[config.mk]
export PLATFORM = ihp-sg13g2
export DESIGN_NAME = mux_lut_selfcheck
export DESIGN_NICKNAME = d
export VERILOG_FILES = /design/src/rtl/mux_lut_selfcheck.sv
export SDC_FILE = /design/constraint.sdc
export NUM_CORES = 1
export LEC_CHECK = 0
export BUFFER_PORTS_ARGS = -buffer_cell sg13g2_buf_2
export CAP_MARGIN = 10
export CORE_AREA = 20 20 83 86
export DETAILED_ROUTE_END_ITERATION = 7
export DIE_AREA = 0 0 103 106
export GPL_TIMING_DRIVEN = 0
export PLACE_DENSITY = 0.63
export SLEW_MARGIN = 20
export SYNTH_ARGS = -nofsm -noshare
export SYNTH_HDL_FRONTEND = slang
export SYNTH_SLANG_ARGS = --single-unit
[constraint.sdc]
create_clock -name clk -period 0.9 [get_ports clk]
set_clock_uncertainty 0.05 [all_clocks]
set_input_delay 0.045 -clock clk [delete_from_list [all_inputs] [get_ports clk]]
set_output_delay 0.045 -clock clk [all_outputs]
set_load 0.05 [all_outputs]
[src/rtl/mux_lut_selfcheck.sv]
// 2**N-entry lookup table with a registered functional read path and a
// self-check sweep that compares every entry against a golden reduce function.
// Optional feature: define MUX_LUT_SELFCHECK_FAIL_IDX_EN to add the fail_idx output.
module mux_lut_selfcheck #(
  parameter int N = 2
) (
  input  logic            clk,
  input  logic            rst,
  input  logic            cfg_vld,
  input  logic [2**N-1:0] cfg_tbl,
  output logic            cfg_rdy,
  input  logic [1:0]      op,
  input  logic            start,
  input  logic [N-1:0]    lut_in,
  output logic            lut_out,
  output logic            busy,
  output logic            done,
  output logic            fail
`ifdef MUX_LUT_SELFCHECK_FAIL_IDX_EN
  ,
  output logic [N-1:0]    fail_idx
`endif
);

  typedef enum logic [1:0] {
    IDLE,
    SWEEP,
    REPORT
  } state_t;

  localparam logic [N-1:0] IDX_MAX = {N{1'b1}};

  // Pure 2:1 mux tree: level k halves the candidate set using select bit k.
  function automatic logic mux_tree(input logic [2**N-1:0] tbl, input logic [N-1:0] sel);
    logic [2**N-1:0] lvl;
    lvl = tbl;
    for (int k = 0; k < N; k++) begin
      for (int j = 0; j < ((2**N) >> (k + 1)); j++) begin
        lvl[j] = sel[k] ? lvl[2*j+1] : lvl[2*j];
      end
    end
    return lvl[0];
  endfunction

  function automatic logic golden(input logic [1:0] f, input logic [N-1:0] v);
    logic g;
    case (f)
      2'd0:    g = ~v[0];
      2'd1:    g = &v;
      2'd2:    g = |v;
      2'd3:    g = ^v;
      default: g = 1'b0;
    endcase
    return g;
  endfunction

  state_t         state_r;
  logic [2**N-1:0] tbl_r;
  logic [N-1:0]   idx_r;
  logic [1:0]     op_r;
  logic           cfg_rdy_r;
  logic           busy_r;
  logic           done_r;
  logic           fail_r;
  logic           lut_out_r;
  logic           load_s;
  logic           miss_s;
`ifdef MUX_LUT_SELFCHECK_FAIL_IDX_EN
  logic [N-1:0]   fail_idx_r;
`endif

  assign load_s = cfg_vld & cfg_rdy_r;
  assign miss_s = mux_tree(tbl_r, idx_r) != golden(op_r, idx_r);

  // Truth-table register: loads only when the handshake completes
  always_ff @(posedge clk) begin
    if (rst) begin
      tbl_r <= {(2**N){1'b0}};
    end else if (load_s) begin
      tbl_r <= cfg_tbl;
    end else begin
      tbl_r <= tbl_r;
    end
  end

  // Functional read path, live in every state
  always_ff @(posedge clk) begin
    if (rst) begin
      lut_out_r <= 1'b0;
    end else begin
      lut_out_r <= mux_tree(tbl_r, lut_in);
    end
  end

  // Sweep controller with registered status outputs
  always_ff @(posedge clk) begin
    if (rst) begin
      state_r    <= IDLE;
      idx_r      <= {N{1'b0}};
      op_r       <= 2'd0;
      cfg_rdy_r  <= 1'b1;
      busy_r     <= 1'b0;
      done_r     <= 1'b0;
      fail_r     <= 1'b0;
`ifdef MUX_LUT_SELFCHECK_FAIL_IDX_EN
      fail_idx_r <= {N{1'b0}};
`endif
    end else begin
      case (state_r)
        IDLE: begin
          done_r <= 1'b0;
          if (start) begin
            state_r    <= SWEEP;
            op_r       <= op;
            idx_r      <= {N{1'b0}};
            fail_r     <= 1'b0;
            busy_r     <= 1'b1;
            cfg_rdy_r  <= 1'b0;
`ifdef MUX_LUT_SELFCHECK_FAIL_IDX_EN
            fail_idx_r <= {N{1'b0}};
`endif
          end else begin
            busy_r    <= 1'b0;
            cfg_rdy_r <= 1'b1;
          end
        end
        SWEEP: begin
          if (miss_s) begin
            fail_r <= 1'b1;
`ifdef MUX_LUT_SELFCHECK_FAIL_IDX_EN
            // Only the first mismatch of the sweep is recorded
            if (!fail_r) begin
              fail_idx_r <= idx_r;
            end else begin
              fail_idx_r <= fail_idx_r;
            end
`endif
          end else begin
            fail_r <= fail_r;
          end
          if (idx_r == IDX_MAX) begin
            state_r <= REPORT;
            idx_r   <= {N{1'b0}};
            busy_r  <= 1'b0;
            done_r  <= 1'b1;
          end else begin
            idx_r   <= idx_r + N'(1'b1);
          end
        end
        REPORT: begin
          state_r   <= IDLE;
          done_r    <= 1'b0;
          cfg_rdy_r <= 1'b1;
        end
        default: begin
          state_r   <= IDLE;
          idx_r     <= {N{1'b0}};
          busy_r    <= 1'b0;
          done_r    <= 1'b0;
          cfg_rdy_r <= 1'b1;
        end
      endcase
    end
  end

  assign cfg_rdy  = cfg_rdy_r;
  assign lut_out  = lut_out_r;
  assign busy     = busy_r;
  assign done     = done_r;
  assign fail     = fail_r;
`ifdef MUX_LUT_SELFCHECK_FAIL_IDX_EN
  assign fail_idx = fail_idx_r;
`endif

endmodule

==> results of run 1 <==
## through the flow
stage,hold WS [ns],setup WS (ns),std cells,util (%)
final,0.01952,-0.01288,123,47.31
after floorplan,0.1008,0.03241,91,-
after CTS,0.01294,-0.02435,121,46.59
after detailed placement,0.1713,-0.07412,109,43.56
after global placement,0.1707,-0.07467,107,43.17
after global routing,0.005105,-0.09105,123,47.31
## metal layers
layer   GRT usage, %  vias to the layer above  wire (um)
Metal4             0                        0         37
Metal2         9.655                      273       1571
Metal5             0                        -          0
Metal3         5.201                        8        972
Metal1             -                      357          -
## repair_timing
action | in CTS | in global routing
resized for setup | 2 | 4
hold endpoints to repair | 6 | 0
setup buffers | 1 | 2
setup endpoints to repair | 1 | 7
pin swaps | 4 | 1
hold buffers | 6 | 0
## worst paths after layout
kind                            to  slack, ns  cells past startpoint
max              fail$_SDFFE_PP0P_      -0.01                      5
min          tbl_r[2]$_SDFFE_PP0P_       0.02                      3
max reg2reg      fail$_SDFFE_PP0P_      -0.01                      5
min reg2reg      done$_SDFFE_PP0P_       0.24                      2
## power by group
| group | switching, mW | internal (mW) |
|---|---|---|
| clock network | 0.151 | 0.113 |
| registers | 0.0211 | 0.940 |
| logic | 0.0835 | 0.0837 |
| total | 0.256 | 1.14 |
## synth_stat cells
| cell type | number | share of area, % |
|---|---|---|
| dfrbpq_1 | 15 | 53 |
| a21oi_1 | 10 | 6.6 |
| nand2_1 | 9 | 4.7 |
| nor2b_1 | 8 | 5.2 |
| o21ai_1 | 6 | 3.9 |
| nand3_1 | 5 | 3.3 |
| nor2_1 | 5 | 2.6 |
| nand2b_1 | 3 | 2.0 |
| buf_1 | 2 | 1.0 |
| inv_1 | 2 | 0.79 |
| mux4_1 | 2 | 5.5 |
| a21o_1 | 1 | 0.92 |
| a221oi_1 | 1 | 1.0 |
| a22oi_1 | 1 | 0.78 |
| buf_16 | 1 | 3.3 |
| nand2_2 | 1 | 0.79 |
| nand3b_1 | 1 | 0.92 |
| nand4_1 | 1 | 0.79 |
| tiehi | 1 | 0.52 |
| xnor2_1 | 1 | 1.0 |
| xor2_1 | 1 | 1.0 |
## final cells by class
cell class                 count  area share (%)
sequential                    15           41.46
multi-input combinational     56           32.42
timing repair buffer          27           15.75
tie                           15           6.098
clock buffer                   5           2.541
buffer                         2          0.8130
inverter                       2          0.6098
clock inverter                 1          0.3049
## kinds of logic after synthesis
family	count (synthesis)	share of synthesized area, %
xor+xnor	2	2.100
compound gates	19	13.25
other cells	1	0.5249
mux	2	5.512
simple gates	33	20.34
buf+inv	5	5.118
flops	15	53.15
## sequential cells by signal, indices dropped and copies added (netlist names)
register  cells
cfg_rdy       1
state_r       2
done          1
tbl_r         4
fail          1
op_r          2
lut_out       1
idx_r         2
busy          1
## critical path, delay by kind of cell, from the launching register on
kind,cells,cell delay [ns]
xor+xnor,1,0.12
compound gates,3,0.28
flops,1,0.25
simple gates,1,0.08
==> out/qor.yml, run 1 <==
run_status:
  status: "complete, but fails checks"
  violations: "negative setup slack"
sta:
  drv_fanout: 0
  tightest_slew_ns: 0.1683
  timing.fmax_mhz: 1095
  max_slew_margin_pct: 93.29
  finalSetupViolCount: 1
  rsz0062_at_grt: "yes"
  setup_ws_ns: -0.01288
  maxSlewViolCount: 0
  tns_ns: -0.01288
  finalCriticalPeriod_ns: 0.9129
  period_share_pct: 101.4
  hold_viol: 0
floorplan:
  fp.dieW_um: 103
  die_y_um: 106
  start_util_pct: 36.63
  io_pins: 17
  die_area_um2: 10920
  tapCellCount: 0
  core.rowCount: 16
  core_area_um2: 3774
critical_path:
  cpPeakStageDelay_ns: 0.25
  required_ns: 0.90
  cp-end-kind: "flop"
  crit_top_cell: "o21ai_1"
  cp.arrival_ns: 0.92
  critPathMaxFanout: 8
  r2r_start: "idx_r[0]$_SDFFE_PP0P_"
  crit_path_top_delay_cell: "dfrbpq_2"
  worstPathCellList: "nand2b_1 > o21ai_1 > a221oi_1 > xnor2_1 > o21ai_1"
  crit_type: "reg2reg"
  cp-start-kind: "flop"
  startpoint: "idx_r[0]$_SDFFE_PP0P_"
min_path:
  min_from: "cfg_vld"
  min_path_type: "in2reg"
detailed_routing:
  wl_mm: 2.581
  drc: 0
  route.vias.total: 638
  dr.pass1.iters: 4
  vias_per_cell: 5.187
  drt_iter0_drc: 27
  ant_nets: 0
  avgRoutedWirePerCell_um: 20.98
final_layout:
  n_antenna_cell: 0
  fin_nets: 136
  syn_to_final_growth_pct: 29.13
  nFillCells: 238
  layout_commonest_cell: "buf_2"
  seq_area_um2: 740.3
  stdcell_area_um2: 1785
  drive_gt1_share_pct: 22.76
  multiInputGateArea_um2: 578.8
  final_cell_mix: "buf_2 (22), tiehi (15), dfrbpq_1 (12), a21oi_1 (10)"
job:
  cap_viol_max_count: 0
clock_tree:
  cts_sinks: 15
  cts_tree: "built"
  clk_latency_ns: 0.19
  root_buffer: "buf_2"
  cts_made_buffers: 5
  h-tree-depth: 2
  cts_max_path_buffers: 2
  clkTransAtPathRegs_ns: 0.05
global_routing:
  first_global_vias: 628
  grt_start_max_net_pins: 9
  antenna_found_initial: 0
  grtUsageTotal_pct: 3.545
  overflow: 0
  grt_first_pass_wirelength_mm: 3.945
yosys:
  synth_warnings: 1
  syn_area_per_cell_um2: 17.96
  ys_seq_elements: 15
  ys_seq_area_share_pct: 53.15
  synthesis.instances: 77
  synth_cell_type_count: 21
  synth_area_um2: 1383
placed_design:
  io_buffers: 16
  detailed_place_hpwl_mm: 1.781
  place_area_um2: 1644
  gp_congestion: 0.4798
power:
  p_leak_nw: 129.5
  irDropWorstVdd_uv: 6240
  finalPower_mw: 1.393
  power_density_nw_per_um2: 780.3
(Power assumes the default switching activity.)
==> inputs of run 2 (changes only) <==
--- a/config.mk
+++ b/config.mk
@@ -11,7 +11,7 @@
 export DETAILED_ROUTE_END_ITERATION = 7
 export DIE_AREA = 0 0 103 106
 export GPL_TIMING_DRIVEN = 0
-export PLACE_DENSITY = 0.63
+export PLACE_DENSITY = 0.61
 export SLEW_MARGIN = 20
 export SYNTH_ARGS = -nofsm -noshare
 export SYNTH_HDL_FRONTEND = slang
==> constraint.sdc (replaced) <==
create_clock -name clk -period 0.87 [get_ports clk]
set_clock_uncertainty 0.05 [all_clocks]
set_input_delay 0.0435 -clock clk [delete_from_list [all_inputs] [get_ports clk]]
set_output_delay 0.0435 -clock clk [all_outputs]
set_load 0.05 [all_outputs]
==> run 2 against run 1 <==
The run still ends with negative setup slack unresolved. Wire length shrank 2.3%. Global-route usage is 0.096 points higher. Hold slack worse by 0.0015 ns. Non-clock buffer count fell by 1. Critical path depth fell by 1. Maximum frequency shrank 3.1%.
==> out/qor.yml, run 2 (synthesis gave the netlist of run 1 again) <==
sta:
  tightest_slew_ns: 0.1685  # was 0.1683 ns
  timing.fmax_mhz: 1061  # was 1095 MHz
  max_slew_margin_pct: 93.28  # was 93.29%
  period_share_pct: 108.3  # was 101.4%
  drv_fanout: 0  # unchanged
  finalCriticalPeriod_ns: 0.9423  # was 0.9129 ns
  finalSetupViolCount: 1  # unchanged
  tns_ns: -0.07232  # was -0.01288 ns
  rsz0062_at_grt: "yes"  # unchanged
  hold_viol: 0  # unchanged
  timing.hold.ws_ns: 0.01803  # was 0.01952 ns
  maxSlewViolCount: 0  # unchanged
  setup_ws_ns: -0.07232  # was -0.01288 ns
critical_path:
  rr_endpoint: "fail$_SDFFE_PP0P_"  # unchanged
  r2r_slack_ns: -0.07  # was -0.01 ns
  critPathMaxFanout: 6  # was 8
  cp-start-kind: "flop"  # unchanged
  crit_type: "reg2reg"  # unchanged
  r2r_start: "idx_r[0]$_SDFFE_PP0P_"  # unchanged
  cp-end-kind: "flop"  # unchanged
  worstRegToRegCells: 4  # was 5
  cp.arrival_ns: 0.94  # was 0.92 ns
  required_ns: 0.87  # was 0.90 ns
min_path:
  whs_endpoint: "tbl_r[2]$_SDFFE_PP0P_"  # unchanged
  min_path_type: "in2reg"  # unchanged
  min_from: "cfg_tbl[2]"  # was cfg_vld
  holdPathStages: 3  # unchanged
global_routing:
  first_global_vias: 648  # was 628
  grtUsageTotal_pct: 3.641  # was 3.545%
  grtUsagemetal3_pct: 4.510  # was 5.201%
  grt_first_pass_wirelength_mm: 4.032  # was 3.945 mm
  antenna_found_initial: 0  # unchanged
  metal2_usage_pct: 11.08  # was 9.655%
  busiest_layer: "Metal2"  # unchanged
  grt_start_max_net_pins: 9  # unchanged
  overflow: 0  # unchanged
  use_metal4_pct: 0  # unchanged
floorplan:
  die_area_um2: 10920  # unchanged
  core_area_um2: 3774  # unchanged
  tapCellCount: 0  # unchanged
  fp.dieW_um: 103  # unchanged
  die_y_um: 106  # unchanged
  io_pins: 17  # unchanged
  core.rowCount: 16  # unchanged
  start_util_pct: 36.63  # unchanged
placed_design:
  io_buffers: 16  # unchanged
  gp_congestion: 0.4902  # was 0.4798
  pre_cts_slack_ns: -0.1225  # was -0.07412 ns
  detailed_place_hpwl_mm: 1.931  # was 1.781 mm
power:
  power_switching_mw: 0.2595  # was 0.2559 mW
  switching_share_pct: 18.03  # was 18.37%
  power_density_nw_per_um2: 805.3  # was 780.3 nW/um2
  p_int_mw: 1.180  # was 1.137 mW
  p_leak_nw: 133.8  # was 129.5 nW
  power_frac_comb_pct: 12.3  # was 12.0%
  irDropWorstVdd_uv: 5311  # was 6240 uV
  power_frac_clock_pct: 18.7  # was 19.0%
  p_seq_share_pct: 69.1  # was 69.0%
clock_tree:
  cts_sinks: 15  # unchanged
  h-tree-depth: 2  # unchanged
  cts_tree: "built"  # unchanged
  clk_latency_ns: 0.18  # was 0.19 ns
  cts_made_buffers: 5  # unchanged
  cts_max_path_buffers: 2  # unchanged
  clkTransAtPathRegs_ns: 0.05  # about the same
  root_buffer: "buf_2"  # unchanged
final_layout:
  layout_commonest_cell: "buf_2"  # unchanged
  largest_register: "tbl_r"  # unchanged
  nFillCells: 225  # was 238
  drive_gt1_share_pct: 24.59  # was 22.76%
  n_antenna_cell: 0  # unchanged
  fin_nets: 135  # was 136
  syn_to_final_growth_pct: 29.26  # was 29.13%
  largest_register_ffs: 4  # unchanged
  final_cell_mix: "buf_2 (22), tiehi (15), dfrbpq_1 (11), a21oi_1 (10)"  # was buf_2 (22), tiehi (15), dfrbpq_1 (12), a21oi_1 (10)
detailed_routing:
  avgRoutedWirePerCell_um: 20.67  # was 20.98 um
  wl_mm: 2.522  # was 2.581 mm
  vias_per_cell: 5.156  # was 5.187
  drc: 0  # unchanged
  drt_iter0_drc: 57  # was 27
  route.vias.total: 629  # was 638
  ant_nets: 0  # unchanged
  dr.pass1.iters: 4  # unchanged
run_status:
  status: "complete, but fails checks"  # unchanged
  violations: "negative setup slack"  # unchanged
job:
  cap_viol_max_count: 0  # unchanged
run 2: changes by cell type in the layout (fill, tap and decap cells not counted):
cell	previous run	this run
dlygate4sd3_1	6	5
buf_1	6	5
dfrbpq_2	3	4
buf_8	0	1
dfrbpq_1	12	11
run 2: critical path, cell delays in order, from the launching register on:
cell	delay, ns
dfrbpq_2	0.24
buf_8	0.09
mux4_1	0.22
xnor2_1	0.12
o21ai_1	0.10
run 2: final cells by class:
class                      count  area, um2  share of cell area (%)
sequential                    15      742.1                   41.52
multi-input combinational     56      578.8                   32.39
timing repair buffer          26      281.2                   15.74
tie                           15      108.9                   6.091
clock buffer                   5      45.36                   2.538
buffer                         2      14.52                  0.8122
inverter                       2      10.89                  0.6091
clock inverter                 1      5.443                  0.3046
run 2: power groups by stage:
stage / sequential, mW / combinational (mW) / clock, mW
after CTS: 0.994 / 0.169 / 0.281
after detailed placement: 1.00 / 0.167 / 0
after floorplan: 1.02 / 0.0978 / 0
after global routing: 0.996 / 0.194 / 0.309
after global placement: 1.00 / 0.161 / 0
final: 0.994 / 0.176 / 0.269
run 2: what timing repair did:
item / in CTS / in global routing
setup buffers: 2 / 1
hold endpoints to repair: 5 / 0
pin swaps: 4 / 3
hold buffers: 5 / 0
setup endpoints to repair: 2 / 7
resized for setup: 4 / 3
run 2: metal layers:
metal | wire length [um] | up-vias
Metal5 | 0 | -
Metal4 | 90 | 0
Metal3 | 899 | 13
Metal2 | 1532 | 260
Metal1 | - | 356
run 2: how the worst max path moves through the flow:
stage                          start                 to  cells past startpoint
2_1_floorplan  idx_r[0]$_SDFFE_PP0P_  fail$_SDFFE_PP0P_                      5
3_3_place_gp   idx_r[0]$_SDFFE_PP0P_  fail$_SDFFE_PP0P_                      5
3_5_place_dp   idx_r[0]$_SDFFE_PP0P_  fail$_SDFFE_PP0P_                      5
4_1_cts        idx_r[0]$_SDFFE_PP0P_  fail$_SDFFE_PP0P_                      3
5_1_grt        idx_r[0]$_SDFFE_PP0P_  fail$_SDFFE_PP0P_                      5
6_report       idx_r[0]$_SDFFE_PP0P_  fail$_SDFFE_PP0P_                      4
run 2: through the flow:
stage | total power, mW | cell area, um2 | std cells | util [%]
finish | 1.439 | 1787 | 122 | 47.36
CTS | 1.444 | 1755 | 121 | 46.49
global route | 1.499 | 1787 | 122 | 47.36
floorplan | 1.117 | 1484 | 91 | -
global placement | 1.163 | 1629 | 107 | 43.17
detailed placement | 1.169 | 1644 | 109 | 43.56
==> inputs of run 3 (changes only) <==
--- a/config.mk
+++ b/config.mk
@@ -7,9 +7,9 @@
 export LEC_CHECK = 0
 export BUFFER_PORTS_ARGS = -buffer_cell sg13g2_buf_2
 export CAP_MARGIN = 10
-export CORE_AREA = 20 20 83 86
+export CORE_AREA = 17 17 80 83
 export DETAILED_ROUTE_END_ITERATION = 7
-export DIE_AREA = 0 0 103 106
+export DIE_AREA = 0 0 97 100
 export GPL_TIMING_DRIVEN = 0
 export PLACE_DENSITY = 0.61
 export SLEW_MARGIN = 20
==> run 3 against run 2 <==
The run still ends with negative setup slack unresolved. Clock-buffer cell count unchanged. Sequential cell count did not move. Via count is 2.9% lower. Sequential power about the same. Setup slack gained 0.034 ns. Clock power rose by 4%. Critical path type unchanged. Largest cell class unchanged.
==> out/qor.yml, run 3 (synthesis gave the netlist of run 1 again) <==
min_path:
  holdPathStages: 3  # unchanged
  min_from: "cfg_vld"  # was cfg_tbl[2]
  whs_endpoint: "tbl_r[0]$_SDFFE_PP0P_"  # was tbl_r[2]$_SDFFE_PP0P_
  min_path_type: "in2reg"  # unchanged
sta:
  max_slew_margin_pct: 93.11  # was 93.28%
  finalSetupViolCount: 1  # unchanged
  finalCriticalPeriod_ns: 0.9083  # was 0.9423 ns
  maxSlewViolCount: 0  # unchanged
  tightest_slew_ns: 0.1727  # was 0.1685 ns
  timing.hold.ws_ns: 0.01765  # was 0.01803 ns
  setup_ws_ns: -0.03834  # was -0.07232 ns
  drv_fanout: 0  # unchanged
  rsz0062_at_grt: "yes"  # unchanged
  hold_viol: 0  # unchanged
  period_share_pct: 104.4  # was 108.3%
  timing.fmax_mhz: 1101  # was 1061 MHz
clock_tree:
  cts_sinks: 15  # unchanged
  cts_tree: "built"  # unchanged
  h-tree-depth: 2  # unchanged
  cts_max_path_buffers: 2  # unchanged
  clk_latency_ns: 0.19  # was 0.18 ns
  root_buffer: "buf_2"  # unchanged
  cts_made_buffers: 5  # unchanged
  clkTransAtPathRegs_ns: 0.05  # about the same
placed_design:
  pre_cts_slack_ns: -0.1258  # was -0.1225 ns
  detailed_place_hpwl_mm: 1.750  # was 1.931 mm
  place_area_um2: 1644  # unchanged
  io_buffers: 16  # unchanged
  gp_congestion: 0.4662  # was 0.4902
global_routing:
  overflow: 0  # unchanged
  grtUsageTotal_pct: 4.045  # was 3.641%
  first_global_vias: 670  # was 648
  grt_first_pass_wirelength_mm: 3.909  # was 4.032 mm
  grt_start_max_net_pins: 9  # unchanged
  antenna_found_initial: 0  # unchanged
detailed_routing:
  vias_per_cell: 5.008  # was 5.156
  wl_mm: 2.392  # was 2.522 mm
  dr.pass1.iters: 3  # was 4
  route.vias.total: 611  # was 629
  drt_iter0_drc: 65  # was 57
  wl_metal3_um: 968  # was 899 um
  avgRoutedWirePerCell_um: 19.61  # was 20.67 um
  wl_metal2_mm: 1.394  # was 1.532 mm
  routed-wl-metal4_um: 29  # was 90 um
  drc: 0  # unchanged
  ant_nets: 0  # unchanged
  highest_layer: "Metal4"  # unchanged
final_layout:
  drive_gt1_share_pct: 23.77  # was 24.59%
  largest_register: "tbl_r"  # unchanged
  fin_nets: 135  # unchanged
  syn_to_final_growth_pct: 29.13  # was 29.26%
  layout_commonest_cell: "buf_2"  # unchanged
  largest_register_ffs: 4  # unchanged
  final_cell_mix: "buf_2 (21), tiehi (15), dfrbpq_1 (11), a21oi_1 (10)"  # was buf_2 (22), tiehi (15), dfrbpq_1 (11), a21oi_1 (10)
  final_core_utilization_pct: 47.31  # was 47.36%
  n_antenna_cell: 0  # unchanged
  stdcell_area_um2: 1785  # was 1787 um2
critical_path:
  critPathMaxFanout: 6  # unchanged
  path_delay_family: "flip-flops"  # unchanged
  worstRegToRegCells: 5  # was 4
  r2r_start: "idx_r[0]$_SDFFE_PP0P_"  # unchanged
  cp.arrival_ns: 0.92  # was 0.94 ns
  cp-end-kind: "flop"  # unchanged
  required_ns: 0.88  # was 0.87 ns
  critPathBufInv: 0  # was 1
  crit_path_top_delay_cell: "dfrbpq_2"  # unchanged
  cp-start-kind: "flop"  # unchanged
  crit_type: "reg2reg"  # unchanged
  cpPeakStageDelay_ns: 0.24  # about the same
  worstPathCellList: "nand4_1 > o21ai_1 > a221oi_1 > xnor2_1 > o21ai_1"  # was buf_8 > mux4_1 > xnor2_1 > o21ai_1
  crit_top_cell: "o21ai_1"
  rr_endpoint: "fail$_SDFFE_PP0P_"  # unchanged
  r2r_slack_ns: -0.04  # was -0.07 ns
floorplan:
  tapCellCount: 0  # unchanged
  die_y_um: 100  # was 106 um
  die_area_um2: 9700  # was 10,920 um2
  start_util_pct: 36.63  # unchanged
  fp.dieW_um: 97  # was 103 um
  core_area_um2: 3774  # unchanged
  io_pins: 17  # unchanged
  core.rowCount: 16  # unchanged
job:
  cap_viol_max_count: 0  # unchanged
power:
  finalPower_mw: 1.448  # was 1.439 mW
  irDropWorstVdd_uv: 4064  # was 5311 uV
  p_leak_nw: 132.1  # was 133.8 nW
  power_density_nw_per_um2: 810.9  # was 805.3 nW/um2
run_status:
  violations: "negative setup slack"  # unchanged
  status: "complete, but fails checks"  # unchanged
## run 3: what timing repair did
action / CTS / global route
gates resized for setup: 3 / 5
pin swaps: 3 / 0
endpoints found under the hold margin: 6 / 0
setup buffers: 2 / 0
endpoints found under the setup margin: 1 / 9
hold buffers: 6 / 0
## run 3: worst max-delay path by stage
stage / slack [ns] / cells after the start / end / startpoint
2_1_floorplan: 0.002 / 5 / fail$_SDFFE_PP0P_ / idx_r[0]$_SDFFE_PP0P_
3_3_place_gp: -0.11 / 5 / fail$_SDFFE_PP0P_ / idx_r[0]$_SDFFE_PP0P_
3_5_place_dp: -0.13 / 5 / fail$_SDFFE_PP0P_ / idx_r[0]$_SDFFE_PP0P_
4_1_cts: -0.05 / 3 / fail$_SDFFE_PP0P_ / idx_r[0]$_SDFFE_PP0P_
5_1_grt: -0.14 / 5 / fail$_SDFFE_PP0P_ / idx_r[0]$_SDFFE_PP0P_
6_report: -0.04 / 5 / fail$_SDFFE_PP0P_ / idx_r[0]$_SDFFE_PP0P_
## run 3: area by class of cell
type	count	area, um2
buffer	2	14.52
timing repair buffer	26	279.4
sequential	15	742.1
fill	237	1989
clock buffer	5	45.36
clock inverter	1	5.443
tie	15	108.9
inverter	2	10.89
multi-input combinational	56	578.8
## run 3: power by group
group | internal, mW | switching (mW) | total (mW)
clock | 0.117 | 0.163 | 0.280
combinational | 0.0874 | 0.0864 | 0.174
sequential | 0.973 | 0.0205 | 0.994
total | 1.18 | 0.270 | 1.45
## run 3: metrics by stage
stage          setup TNS [ns]  std cells
5_1_grt               -0.1400        122
4_1_cts              -0.04516        122
6_report             -0.03834        122
3_3_place_gp          -0.1066        107
3_5_place_dp          -0.1258        109
2_1_floorplan               0         91
## run 3: worst min-delay path: cells and delay by family
kind                   cells  cell delay, ns
AO/OA/AOI/OAI              1            0.05
buffers and inverters      1            0.08
AND/OR/NAND/NOR            1            0.05
## run 3: per-layer routing
| layer | GRT usage, % | vias to the layer above |
|---|---|---|
| Metal1 | - | 359 |
| Metal2 | 10.82 | 248 |
| Metal3 | 6.077 | 4 |
| Metal4 | 0 | 0 |
| Metal5 | 0 | - |
